File: config.mk
export PLATFORM = ihp-sg13g2
export DESIGN_NAME = clk_div_ctrl
export DESIGN_NICKNAME = d
export VERILOG_FILES = /design/src/rtl/clk_div_ctrl_pkg.sv /design/src/rtl/clk_div_core.sv /design/src/rtl/clk_div_ctrl.sv
export SDC_FILE = /design/constraint.sdc
export NUM_CORES = 1
export LEC_CHECK = 0
export ABC_CLOCK_PERIOD_IN_PS = 2700
export BUFFER_PORTS_ARGS = -buffer_cell sg13g2_buf_2
export CAP_MARGIN = 5
export CORE_UTILIZATION = 45
export DETAILED_ROUTE_END_ITERATION = 10
export GPL_TIMING_DRIVEN = 0
export HOLD_SLACK_MARGIN = 0.05
export PLACE_DENSITY = 0.62
export SLEW_MARGIN = 25
export SYNTH_ARGS = -nofsm -noshare
export SYNTH_HDL_FRONTEND = slang
export SYNTH_SLANG_ARGS = --single-unit
File: constraint.sdc
create_clock -name clk_in -period 2.7 [get_ports clk_in]
set_clock_uncertainty 0.2 [all_clocks]
set_input_delay 0.54 -clock clk_in [delete_from_list [all_inputs] [get_ports clk_in]]
set_output_delay 0.54 -clock clk_in [all_outputs]
set_load 0.005 [all_outputs]
File: src/rtl/clk_div_ctrl_pkg.sv
// Shared timebase definitions: FSM state encodings and the default counter width.
package clk_div_ctrl_pkg;

    localparam int CNT_W_DEF = 32;

    typedef enum logic [1:0] {
        ST_IDLE = 2'd0,
        ST_RUN  = 2'd1,
        ST_STOP = 2'd2
    } state_t;

endpackage

File: src/rtl/clk_div_core.sv
// Half-period counter with the clk_out and tick registers; one toggle every div cycles while run is high.
// Output changes one cycle after the terminal count; no backpressure, div must be nonzero.
module clk_div_core
    import clk_div_ctrl_pkg::*;
#(
    parameter int CNT_W = CNT_W_DEF
) (
    input  logic             clk_in,
    input  logic             rst,
    input  logic             run,
    input  logic [CNT_W-1:0] div,
    output logic             term,
    output logic             clk_out,
    output logic             tick
);

    logic [CNT_W-1:0] cnt;

    assign term = run && (cnt == (div - CNT_W'(1)));

    always_ff @(posedge clk_in or negedge rst) begin
        if (!rst) begin
            cnt     <= '0;
            clk_out <= 1'b0;
            tick    <= 1'b0;
        end else if (term) begin
            cnt     <= '0;
            clk_out <= ~clk_out;
            tick    <= 1'b1;
        end else begin
            tick <= 1'b0;
            if (run) begin
                cnt <= cnt + CNT_W'(1);
            end else begin
                cnt     <= '0;
                clk_out <= 1'b0;
            end
        end
    end

endmodule

File: src/rtl/clk_div_ctrl.sv
// Divider controller: ratio handshake, reload at half-period boundaries, clean start/stop.
// Registered outputs; cfg_ready is low while a reload is pending (accepted, not yet applied).
module clk_div_ctrl
    import clk_div_ctrl_pkg::*;
#(
    parameter int          CNT_W   = CNT_W_DEF,
    parameter int unsigned DEF_DIV = 2500000
) (
    input  logic             clk_in,
    input  logic             rst,
    input  logic             en,
    input  logic             cfg_valid,
    output logic             cfg_ready,
    input  logic [CNT_W-1:0] cfg_div,
    output logic             clk_out,
    output logic             tick,
    output logic             running
);

    state_t           state;
    state_t           state_nxt;
    logic [CNT_W-1:0] div_q;
    logic [CNT_W-1:0] pend_div;
    logic             pend_v;
    logic [CNT_W-1:0] acc_div;
    logic             accept;
    logic             term;

    assign cfg_ready = ~pend_v;
    assign accept    = cfg_valid && cfg_ready;
    assign acc_div   = (cfg_div == '0) ? CNT_W'(1) : cfg_div;
    assign running   = (state != ST_IDLE);

    clk_div_core #(.CNT_W(CNT_W)) u_core (
        .clk_in  (clk_in),
        .rst     (rst),
        .run     (running),
        .div     (div_q),
        .term    (term),
        .clk_out (clk_out),
        .tick    (tick)
    );

    always_ff @(posedge clk_in or negedge rst) begin
        if (!rst) begin
            state <= ST_IDLE;
        end else begin
            state <= state_nxt;
        end
    end

    // Stopping only finishes on the falling toggle, so the last high phase is always whole.
    always_comb begin
        state_nxt = state;
        case (state)
            ST_IDLE: if (en) state_nxt = ST_RUN;
            ST_RUN:  if (!en) state_nxt = ST_STOP;
            ST_STOP: begin
                if (en) begin
                    state_nxt = ST_RUN;
                end else if (term && clk_out) begin
                    state_nxt = ST_IDLE;
                end
            end
            default: state_nxt = ST_IDLE;
        endcase
    end

    // An accept coinciding with a wrap bypasses the pending slot and takes effect at that wrap.
    always_ff @(posedge clk_in or negedge rst) begin
        if (!rst) begin
            div_q    <= CNT_W'(DEF_DIV);
            pend_div <= '0;
            pend_v   <= 1'b0;
        end else begin
            if (accept && !term) begin
                pend_div <= acc_div;
                pend_v   <= 1'b1;
            end
            if (state == ST_IDLE && pend_v) begin
                div_q  <= pend_div;
                pend_v <= 1'b0;
            end
            if (term) begin
                if (pend_v) begin
                    div_q  <= pend_div;
                    pend_v <= 1'b0;
                end else if (accept) begin
                    div_q <= acc_div;
                end
            end
        end
    end

endmodule

After elaboration in Yosys (flattened, before gate mapping)
Index checks and enable logic that the tools add are counted.
Widths: inputs -> output; s select.
{"block": "totals", "regBits": 101, "out_inout_bits": 4}
{"block": "op_classes", "add_sub_neg": 2, "eq_ne": 7, "muxes": 19, "n_bitwise": 2, "reduce_logical": 10}
{"operator": "$mux 32", "n": 7}
{"operator": "$add 32x1->32 const B", "n": 1}
{"operator": "$eq 32x32->1", "n": 1}
{"operator": "$logic_not 32->1", "n": 1}
{"operator": "$sub 32x1->32 const B", "n": 1}
{"operator": "$mux 2", "n": 4}
{"operator": "$mux 1", "n": 7}
{"operator": "$ne 2x2->1 const B", "n": 3}
{"operator": "$pmux 2 s3", "n": 1}
{"operator": "$logic_and 1x1->1", "n": 5}
{"operator": "$ne 3x3->1 const B", "n": 1}
{"operator": "$reduce_and 3->1", "n": 1}
{"operator": "$eq 2x1->1 const B", "n": 1}
{"operator": "$eq 2x2->1 const B", "n": 1}
{"operator": "$logic_not 2->1", "n": 1}
{"operator": "$not 1->1", "n": 2}
{"operator": "$reduce_bool 2->1", "n": 1}
{"operator": "$logic_not 1->1", "n": 1}

Depth between registers and ports, before layout
Gate-level depths: netlist (run 1).
{"block": "logic_depth", "ltp_word": 9, "depth_mapped": 14, "depth_no_buf": 10}

Cells and area by module
From an unflattened synthesis (run 1), not the netlist that was laid out.
{"block": "hier_totals", "hier_cells": 677, "area_unflattened_um2": 11182.0}
{"module": "clk_div_ctrl", "n_inst": 1, "cells_each": 311, "area_each_um2": 5885.9}
{"module": "clk_div_core", "n_inst": 1, "cells_each": 366, "area_each_um2": 5296.1}

Worst setup path before layout (run 1)
No wires, ideal clock.
{"block": "synth_path", "kind": "flip-flop to flip-flop", "start": "register div_q[2]", "end": "register pend_div[21]", "arrival_time_ns": 1.920, "path_slack_ns": 0.458, "stages_incl_launch_ff": 14, "n_path_buf": 4, "synth_period_minus_slack_ns": 2.242, "cell_sequence": "dfrbpq_1 buf_4 nor4_1 nand3_1 buf_4 nor4_2 mux2_1 and4_1 nor4_2 nand4_1 nand3_1 buf_4 buf_4 mux2_1"}
{"block": "synth_via", "elab_chain_len": 5}
{"item": "start, declared", "line": "clk_div_ctrl.sv:22", "text": "logic [CNT_W-1:0] div_q;"}
{"item": "start signal, assigned", "line": "clk_div_ctrl.sv:72", "text": "div_q <= CNT_W'(DEF_DIV);"}
{"item": "start signal, assigned", "line": "clk_div_ctrl.sv:81", "text": "div_q <= pend_div;"}
{"item": "start signal, assigned", "line": "clk_div_ctrl.sv:86", "text": "div_q <= pend_div;"}
{"item": "$sub 32x1->32", "line": "clk_div_core.sv:19", "text": "assign term = run && (cnt == (div - CNT_W'(1)));"}
{"item": "$eq 32x32->1", "line": "clk_div_core.sv:19"}
{"item": "$logic_and 1x1->1", "line": "clk_div_core.sv:19"}
{"item": "$logic_not 1->1", "line": "clk_div_ctrl.sv:76", "text": "if (accept && !term) begin"}
{"item": "$logic_and 1x1->1", "line": "clk_div_ctrl.sv:76"}
{"item": "end signal, assigned", "line": "clk_div_ctrl.sv:77", "text": "pend_div <= acc_div;"}
{"item": "end, declared", "line": "clk_div_ctrl.sv:23", "text": "logic [CNT_W-1:0] pend_div;"}
No other way between the ends.
A chain may end at the register's enable or synchronous reset.

Worst setup path in the final report (run 1)
{"block": "layout_path", "start": "register div_q[6]", "end": "register div_q[12]"}
{"block": "layout_via", "elab_chain_len": 4}
{"item": "$sub 32x1->32", "line": "clk_div_core.sv:19"}
{"item": "$eq 32x32->1", "line": "clk_div_core.sv:19"}
{"item": "$logic_and 1x1->1", "line": "clk_div_core.sv:19"}
{"item": "$mux 32", "line": "clk_div_ctrl.sv:84", "text": "if (term) begin"}
No other way between the ends.

==> results of run 1 <==
-- worst min-delay path by stage --
stage | start | endpoint | slack, ns | cells past startpoint
2_1_floorplan | state[0]$_DFFE_PN0P_ | state[0]$_DFFE_PN0P_ | 0.07 | 1
3_3_place_gp | state[0]$_DFFE_PN0P_ | state[0]$_DFFE_PN0P_ | 0.08 | 1
3_5_place_dp | state[1]$_DFFE_PN0P_ | state[0]$_DFFE_PN0P_ | 0.09 | 1
4_1_cts | state[1]$_DFFE_PN0P_ | state[0]$_DFFE_PN0P_ | 0.1 | 1
5_1_grt | state[1]$_DFFE_PN0P_ | state[0]$_DFFE_PN0P_ | 0.12 | 1
6_report | state[1]$_DFFE_PN0P_ | state[0]$_DFFE_PN0P_ | 0.11 | 1
-- metal layers --
metal	up-vias	routed length [µm]
Metal4	11	1840
Metal3	300	11100
Metal1	3018	-
Metal5	-	33
Metal2	2846	13100
-- worst max-delay path, stage by stage (launching register included) --
cell and delay (ns):
dfrbpq_1 0.25, nor2b_2 0.11, nand3_1 0.11, buf_4 0.10, buf_8 0.07, nor4_2 0.17
buf_4 0.16, buf_8 0.08, mux2_1 0.16, and4_1 0.10, nor4_2 0.09, nand4_1 0.15
buf_2 0.13, buf_8 0.08, buf_16 0.08, buf_2 0.09, buf_4 0.10, o21ai_1 0.15
a221oi_1 0.11
-- power groups by stage --
stage          Sequential (mW)  Combinational [mW]  Clock [mW]
3_3_place_gp              2.76                1.21           0
2_1_floorplan             2.68               0.991           0
4_1_cts                   2.76                1.34        1.39
6_report                  2.76                1.41        1.37
3_5_place_dp              2.77                1.28           0
5_1_grt                   2.80                1.55        1.46
-- area by class of cell --
class	instances	area [µm²]	share of cell area, %
multi-input combinational	562	6030	43.3
clock buffer	17	749	5.39
inverter	37	214	1.54
buffer	57	617	4.44
sequential	101	4950	35.6
clock inverter	11	59.9	0.431
timing repair buffer	126	1280	9.23
-- registers in the layout, summed over array words and instances (netlist names) --
signal	cells
div_q	32
pend_div	32
pend_v	1
state	2
u_core.clk_out	1
u_core.cnt	32
u_core.tick	1
-- synthesized netlist by cell type (all sizes together), types with 5 or more instances --
cell and number:
nor4 25, a21o 5, nor2 82, xor2 23
nor2b 12, a221oi 35, dfrbpq 101, nand2 60
a21oi 13, nand3 18, xnor2 33, mux2 36
nand4 18, and2 6, nor3 14, or2 40
inv 37, nand2b 32, o21ai 72, nand3b 10
buf 59, and4 9, and3 7, or4 7
-- repair_timing --
action	4_1_cts	5_1_grt
setup buffers	17	17
setup endpoints to repair	92	80
pin swaps	6	21
gates resized for setup	25	48
cloned	0	0
-- cells by family after synthesis --
logic type	Yosys count	share of synthesized area [%]
AO/OA/AOI/OAI	128	11.7
XOR/XNOR	56	6.94
buffers and inverters	96	6.85
flip-flops	101	42.3
multiplexers	36	5.58
AND/OR/NAND/NOR	342	26.6
-- through the flow --
step | TNS [ns] | setup WS (ns) | hold WS [ns] | std cells | instance area [µm²]
after floorplan | 0 | 0.458 | 0.0696 | 759 | 11700
after global placement | -0.629 | -0.0541 | 0.0827 | 797 | 12100
after detailed placement | -32.74 | -0.516 | 0.0943 | 852 | 12500
after CTS | 0 | 0.00363 | 0.0956 | 897 | 13500
after global routing | -0.262 | -0.0418 | 0.116 | 911 | 13900
final | 0 | 0.0577 | 0.105 | 911 | 13900
==> metrics, run 1 <==
vias in the first global route 5,991; die area approximately 39,000 µm²; Yosys cell types 34; largest net degree at the start of global routing 17; Core Util, Final a little over half; antenna viol nets, final 0; first-pass GRT wire length 40,200 µm; nets 938; Comb power frac 25.4%; Die Y between 150 and 200 µm; drt wl/cell approximately 29 µm; max-fanout violation count 1; DP HPWL 19,700 µm; Post-Synthesis Cells 759; synthesized area 11,700 µm²; Reg2Reg Launch Point div_q[6]$_DFF_PN0_; buffers added on ports 38; status finished with violations; warnings from Yosys 1; Worst Tran Pin Value approximately 0.37 ns; required time worst endpoint 2.67 ns; # Max-Cap Violations 0; commonest non-fill, non-tap cell in the layout buf_1; r2r endpoint div_q[12]$_DFF_PN0_; Core Region 25,500 µm²; via count 6,175; achievable clock frequency 378 MHz; Routed WL 26,100 µm; # diodes 0; Seq pwr share between 40% and 50%; clk buf depth 2; Filler cells around 1.4k; crit-path max FO 8; cts bufs inserted 17; Rows 42; clk sink count 101; gpl congestion 0.487; IO Count 40; internal power 4.10 mW; Slew Limit Headroom 85.2%; switching power 1.45 mW; failing checks max-fanout violations; CP endpoint kind register; min cycle time layout 2.64 ns; Layout area overhead 18.8%; Startpoint Class register; Main synth FF type dfrbpq_1; Synth area leaders dfrbpq_1 (42%), mux2_1 (5.6%), o21ai_1 (5.6%); Worst Setup SP div_q[6]$_DFF_PN0_; Hold-fix buffers, CTS 0; syn nets 795; busiest layer in global routing Metal2; drt drc 0; Mean Syn Cell Area 15.4 µm²; WS Path Type reg2reg; leakage power 816 nW; GRT Util Overall 9.08%; Max H-tree Level 4; TritonCTS clock tree built; Final Hold Vio Count 0; FF-to-FF setup slack 0.06 ns; setup violators final 0; Starting DRT DRC Count about 560; layout cell share with drive strength beyond 1 13.3%; clock power share 24.8%; sequential area share after synthesis 42.3%; Yosys reg bits 101; Metal3 Usage GRT 13.7%; Yosys top cell area share 42.3%; Clock Latency Late Sink 0.30 ns; total design power 5.55 mW; post-synth top area cell dfrbpq_1; initial antenna violation count 0; Final Cycle Share 97.9%; initial core utilization 45.9%; clk slew on worst S/H paths ~0.03 ns; vias per inst 6.78; grt ovf 0; GR Layer Usage Metal4 0.449%; critical path capture point div_q[12]$_DFF_PN0_; Metal2 Track Usage GR about a quarter; Cell Pwr Density 399 nW/µm²; CTS Root Cell buf_8; Tightest Hold Check Type reg2reg; DR pass1 iterations 5; Crit path arrival time 2.61 ns; R2R depth 18; Well Taps 0; most frequent cells in the layout buf_1 (99), dfrbpq_1 (98), nor2_1 (80); Die Wd between 150 and 200 µm; RSZ-0062 raised after global routing true; Sw Share a little over a quarter; VDD IR max 0.00539 V; final-report max-slew violation count 0
No activity file was read; power rests on OpenSTA's default activity.
==> run 2, diff against run 1 <==
--- a/config.mk
+++ b/config.mk
@@ -8,11 +8,11 @@
 export ABC_CLOCK_PERIOD_IN_PS = 2700
 export BUFFER_PORTS_ARGS = -buffer_cell sg13g2_buf_2
 export CAP_MARGIN = 5
-export CORE_UTILIZATION = 45
+export CORE_UTILIZATION = 50
 export DETAILED_ROUTE_END_ITERATION = 10
 export GPL_TIMING_DRIVEN = 0
 export HOLD_SLACK_MARGIN = 0.05
-export PLACE_DENSITY = 0.62
+export PLACE_DENSITY = 0.68
 export SLEW_MARGIN = 25
 export SYNTH_ARGS = -nofsm -noshare
 export SYNTH_HDL_FRONTEND = slang
==> metrics, run 2 (synthesized netlist as in run 1, its figures left out) <==
R2R depth 17; Final Cycle Share 95.0%; register area 4950 µm²; leakage power 671 nW; most frequent cells in the layout dfrbpq_1 (98), buf_1 (89), nor2_1 (80); Final Hold Vio Count 0; GRT Util Overall 9.81%; DR pass1 iterations 4; drt drc 0; biggest regs div_q x32, pend_div x32, u_core.cnt x32; failing checks max-fanout violations; Slew Limit Headroom 83.4%; Startpoint Class register; Worst Tran Pin Value approximately 0.42 ns; Rows 40; Tightest Hold Check Type reg2reg; final-report max-slew violation count 0; clk slew on worst S/H paths about 0.030 ns; required time worst endpoint approximately 2.7 ns; largest net degree at the start of global routing 17; Max H-tree Level 4; VDD IR max 0.00519 V; via count 6,112; Die Y 188 µm; Clock Latency Late Sink 0.31 ns; CTS Root Cell buf_8; clk buf depth 2; buffers added on ports 38; gpl congestion 0.505; achievable clock frequency 390 MHz; Die Wd between 150 and 200 µm; Layout area overhead 18.7%; die area around 35,000 µm²; min cycle time layout 2.56 ns; initial antenna violation count 0; cts bufs inserted 17; vias per inst about 6.8; TritonCTS clock tree built; max-fanout violation count 1; crit-path max FO 8; area of the multi-input gates 6010 µm²; Place WS -0.457 ns; vias in the first global route roughly 6.0k; antenna viol nets, final 0; Cell Pwr Density 398 nW/µm²; cell area after layout 13,900 µm²; Hold-fix buffers, CTS 0; clk sink count 101; DP HPWL 19,800 µm; setup violators final 0; dpl cell area 12,400 µm²; first-pass GRT wire length 40,300 µm; IO Count 40; nets 925; Crit path arrival time 2.53 ns; Worst Hold Depth 1; setup ws final 0.136 ns; Well Taps 0; Core Region roughly 23,000 µm²; total design power about 5.5 mW; RSZ-0062 raised after global routing true; drt wl/cell 29.2 µm; commonest non-fill, non-tap cell in the layout dfrbpq_1; Starting DRT DRC Count 403; status finished with violations; layout cell share with drive strength beyond 1 12.8%; initial core utilization 50.7%; WS Path Type reg2reg; CP endpoint kind register; Routed WL about 26,000 µm; # diodes 0; # Max-Cap Violations 0; grt ovf 0; Filler cells 1,186
-- run 2: routing by layer --
layer / track usage, % / routed length [µm] / share of wire [%] / vias to the layer above
Metal1: - / - / - / 2989
Metal2: 25.4 / 13700 / 52 / 2839
Metal3: 14.7 / 10900 / 42 / 280
Metal4: 0.364 / 1570 / 6.0 / 4
Metal5: 0 / 8 / 0.031 / -
-- run 2: path summary, 6_finish.rpt --
| check | start | endpoint | slack [ns] |
|---|---|---|---|
| worst max-delay path | div_q[7]$_DFF_PN1_ | div_q[6]$_DFF_PN0_ | 0.14 |
| worst min-delay path | state[0]$_DFFE_PN0P_ | state[0]$_DFFE_PN0P_ | 0.1 |
| worst max register to register | div_q[7]$_DFF_PN1_ | div_q[6]$_DFF_PN0_ | 0.14 |
| worst min register to register | state[0]$_DFFE_PN0P_ | state[0]$_DFFE_PN0P_ | 0.1 |
| max in group asynchronous | rst | div_q[24]$_DFF_PN0_ | 1.06 |
| min in group asynchronous | rst | pend_div[5]$_DFFE_PN0P_ | 0.60 |
-- run 2: report_power, final --
group          internal (mW)  switching (mW)
Combinational          0.649           0.745
Sequential              2.54           0.231
Clock                  0.899           0.471
-- run 2: final cells by class --
cell class                 count  area share (%)
inverter                      37            1.54
timing repair buffer         114            9.43
multi-input combinational    562            43.3
sequential                   101            35.6
clock inverter                11           0.431
buffer                        56            4.31
clock buffer                  17            5.39
-- run 2: worst max-delay path: stages, from the launching register on --
cell      delay, ns
dfrbpq_1       0.22
nor2b_2        0.17
nand3_1        0.11
buf_4          0.10
buf_8          0.07
nor4_2         0.15
buf_2          0.15
mux2_1         0.19
and4_1         0.10
nor4_2         0.16
nand4_1        0.18
buf_4          0.13
buf_16         0.08
nor2_2         0.08
buf_2          0.11
buf_8          0.08
buf_16         0.07
a221oi_1       0.07
-- run 2: timing repair --
action,in CTS,in global routing
gates resized for setup,20,55
cloned,0,0
setup endpoints to repair,92,82
setup buffers,9,13
pin swaps,5,29
-- run 2: through the flow --
stage / setup TNS, ns / cells / util (%) / hold WS (ns)
5_1_grt: -0.369 / 898 / 60.2 / 0.0864
3_5_place_dp: -29.73 / 851 / 53.9 / 0.0885
3_3_place_gp: 0 / 797 / 52.2 / 0.0829
4_1_cts: 0 / 888 / 58.0 / 0.0969
2_1_floorplan: 0 / 759 / - / 0.0696
6_report: 0 / 898 / 60.2 / 0.0996
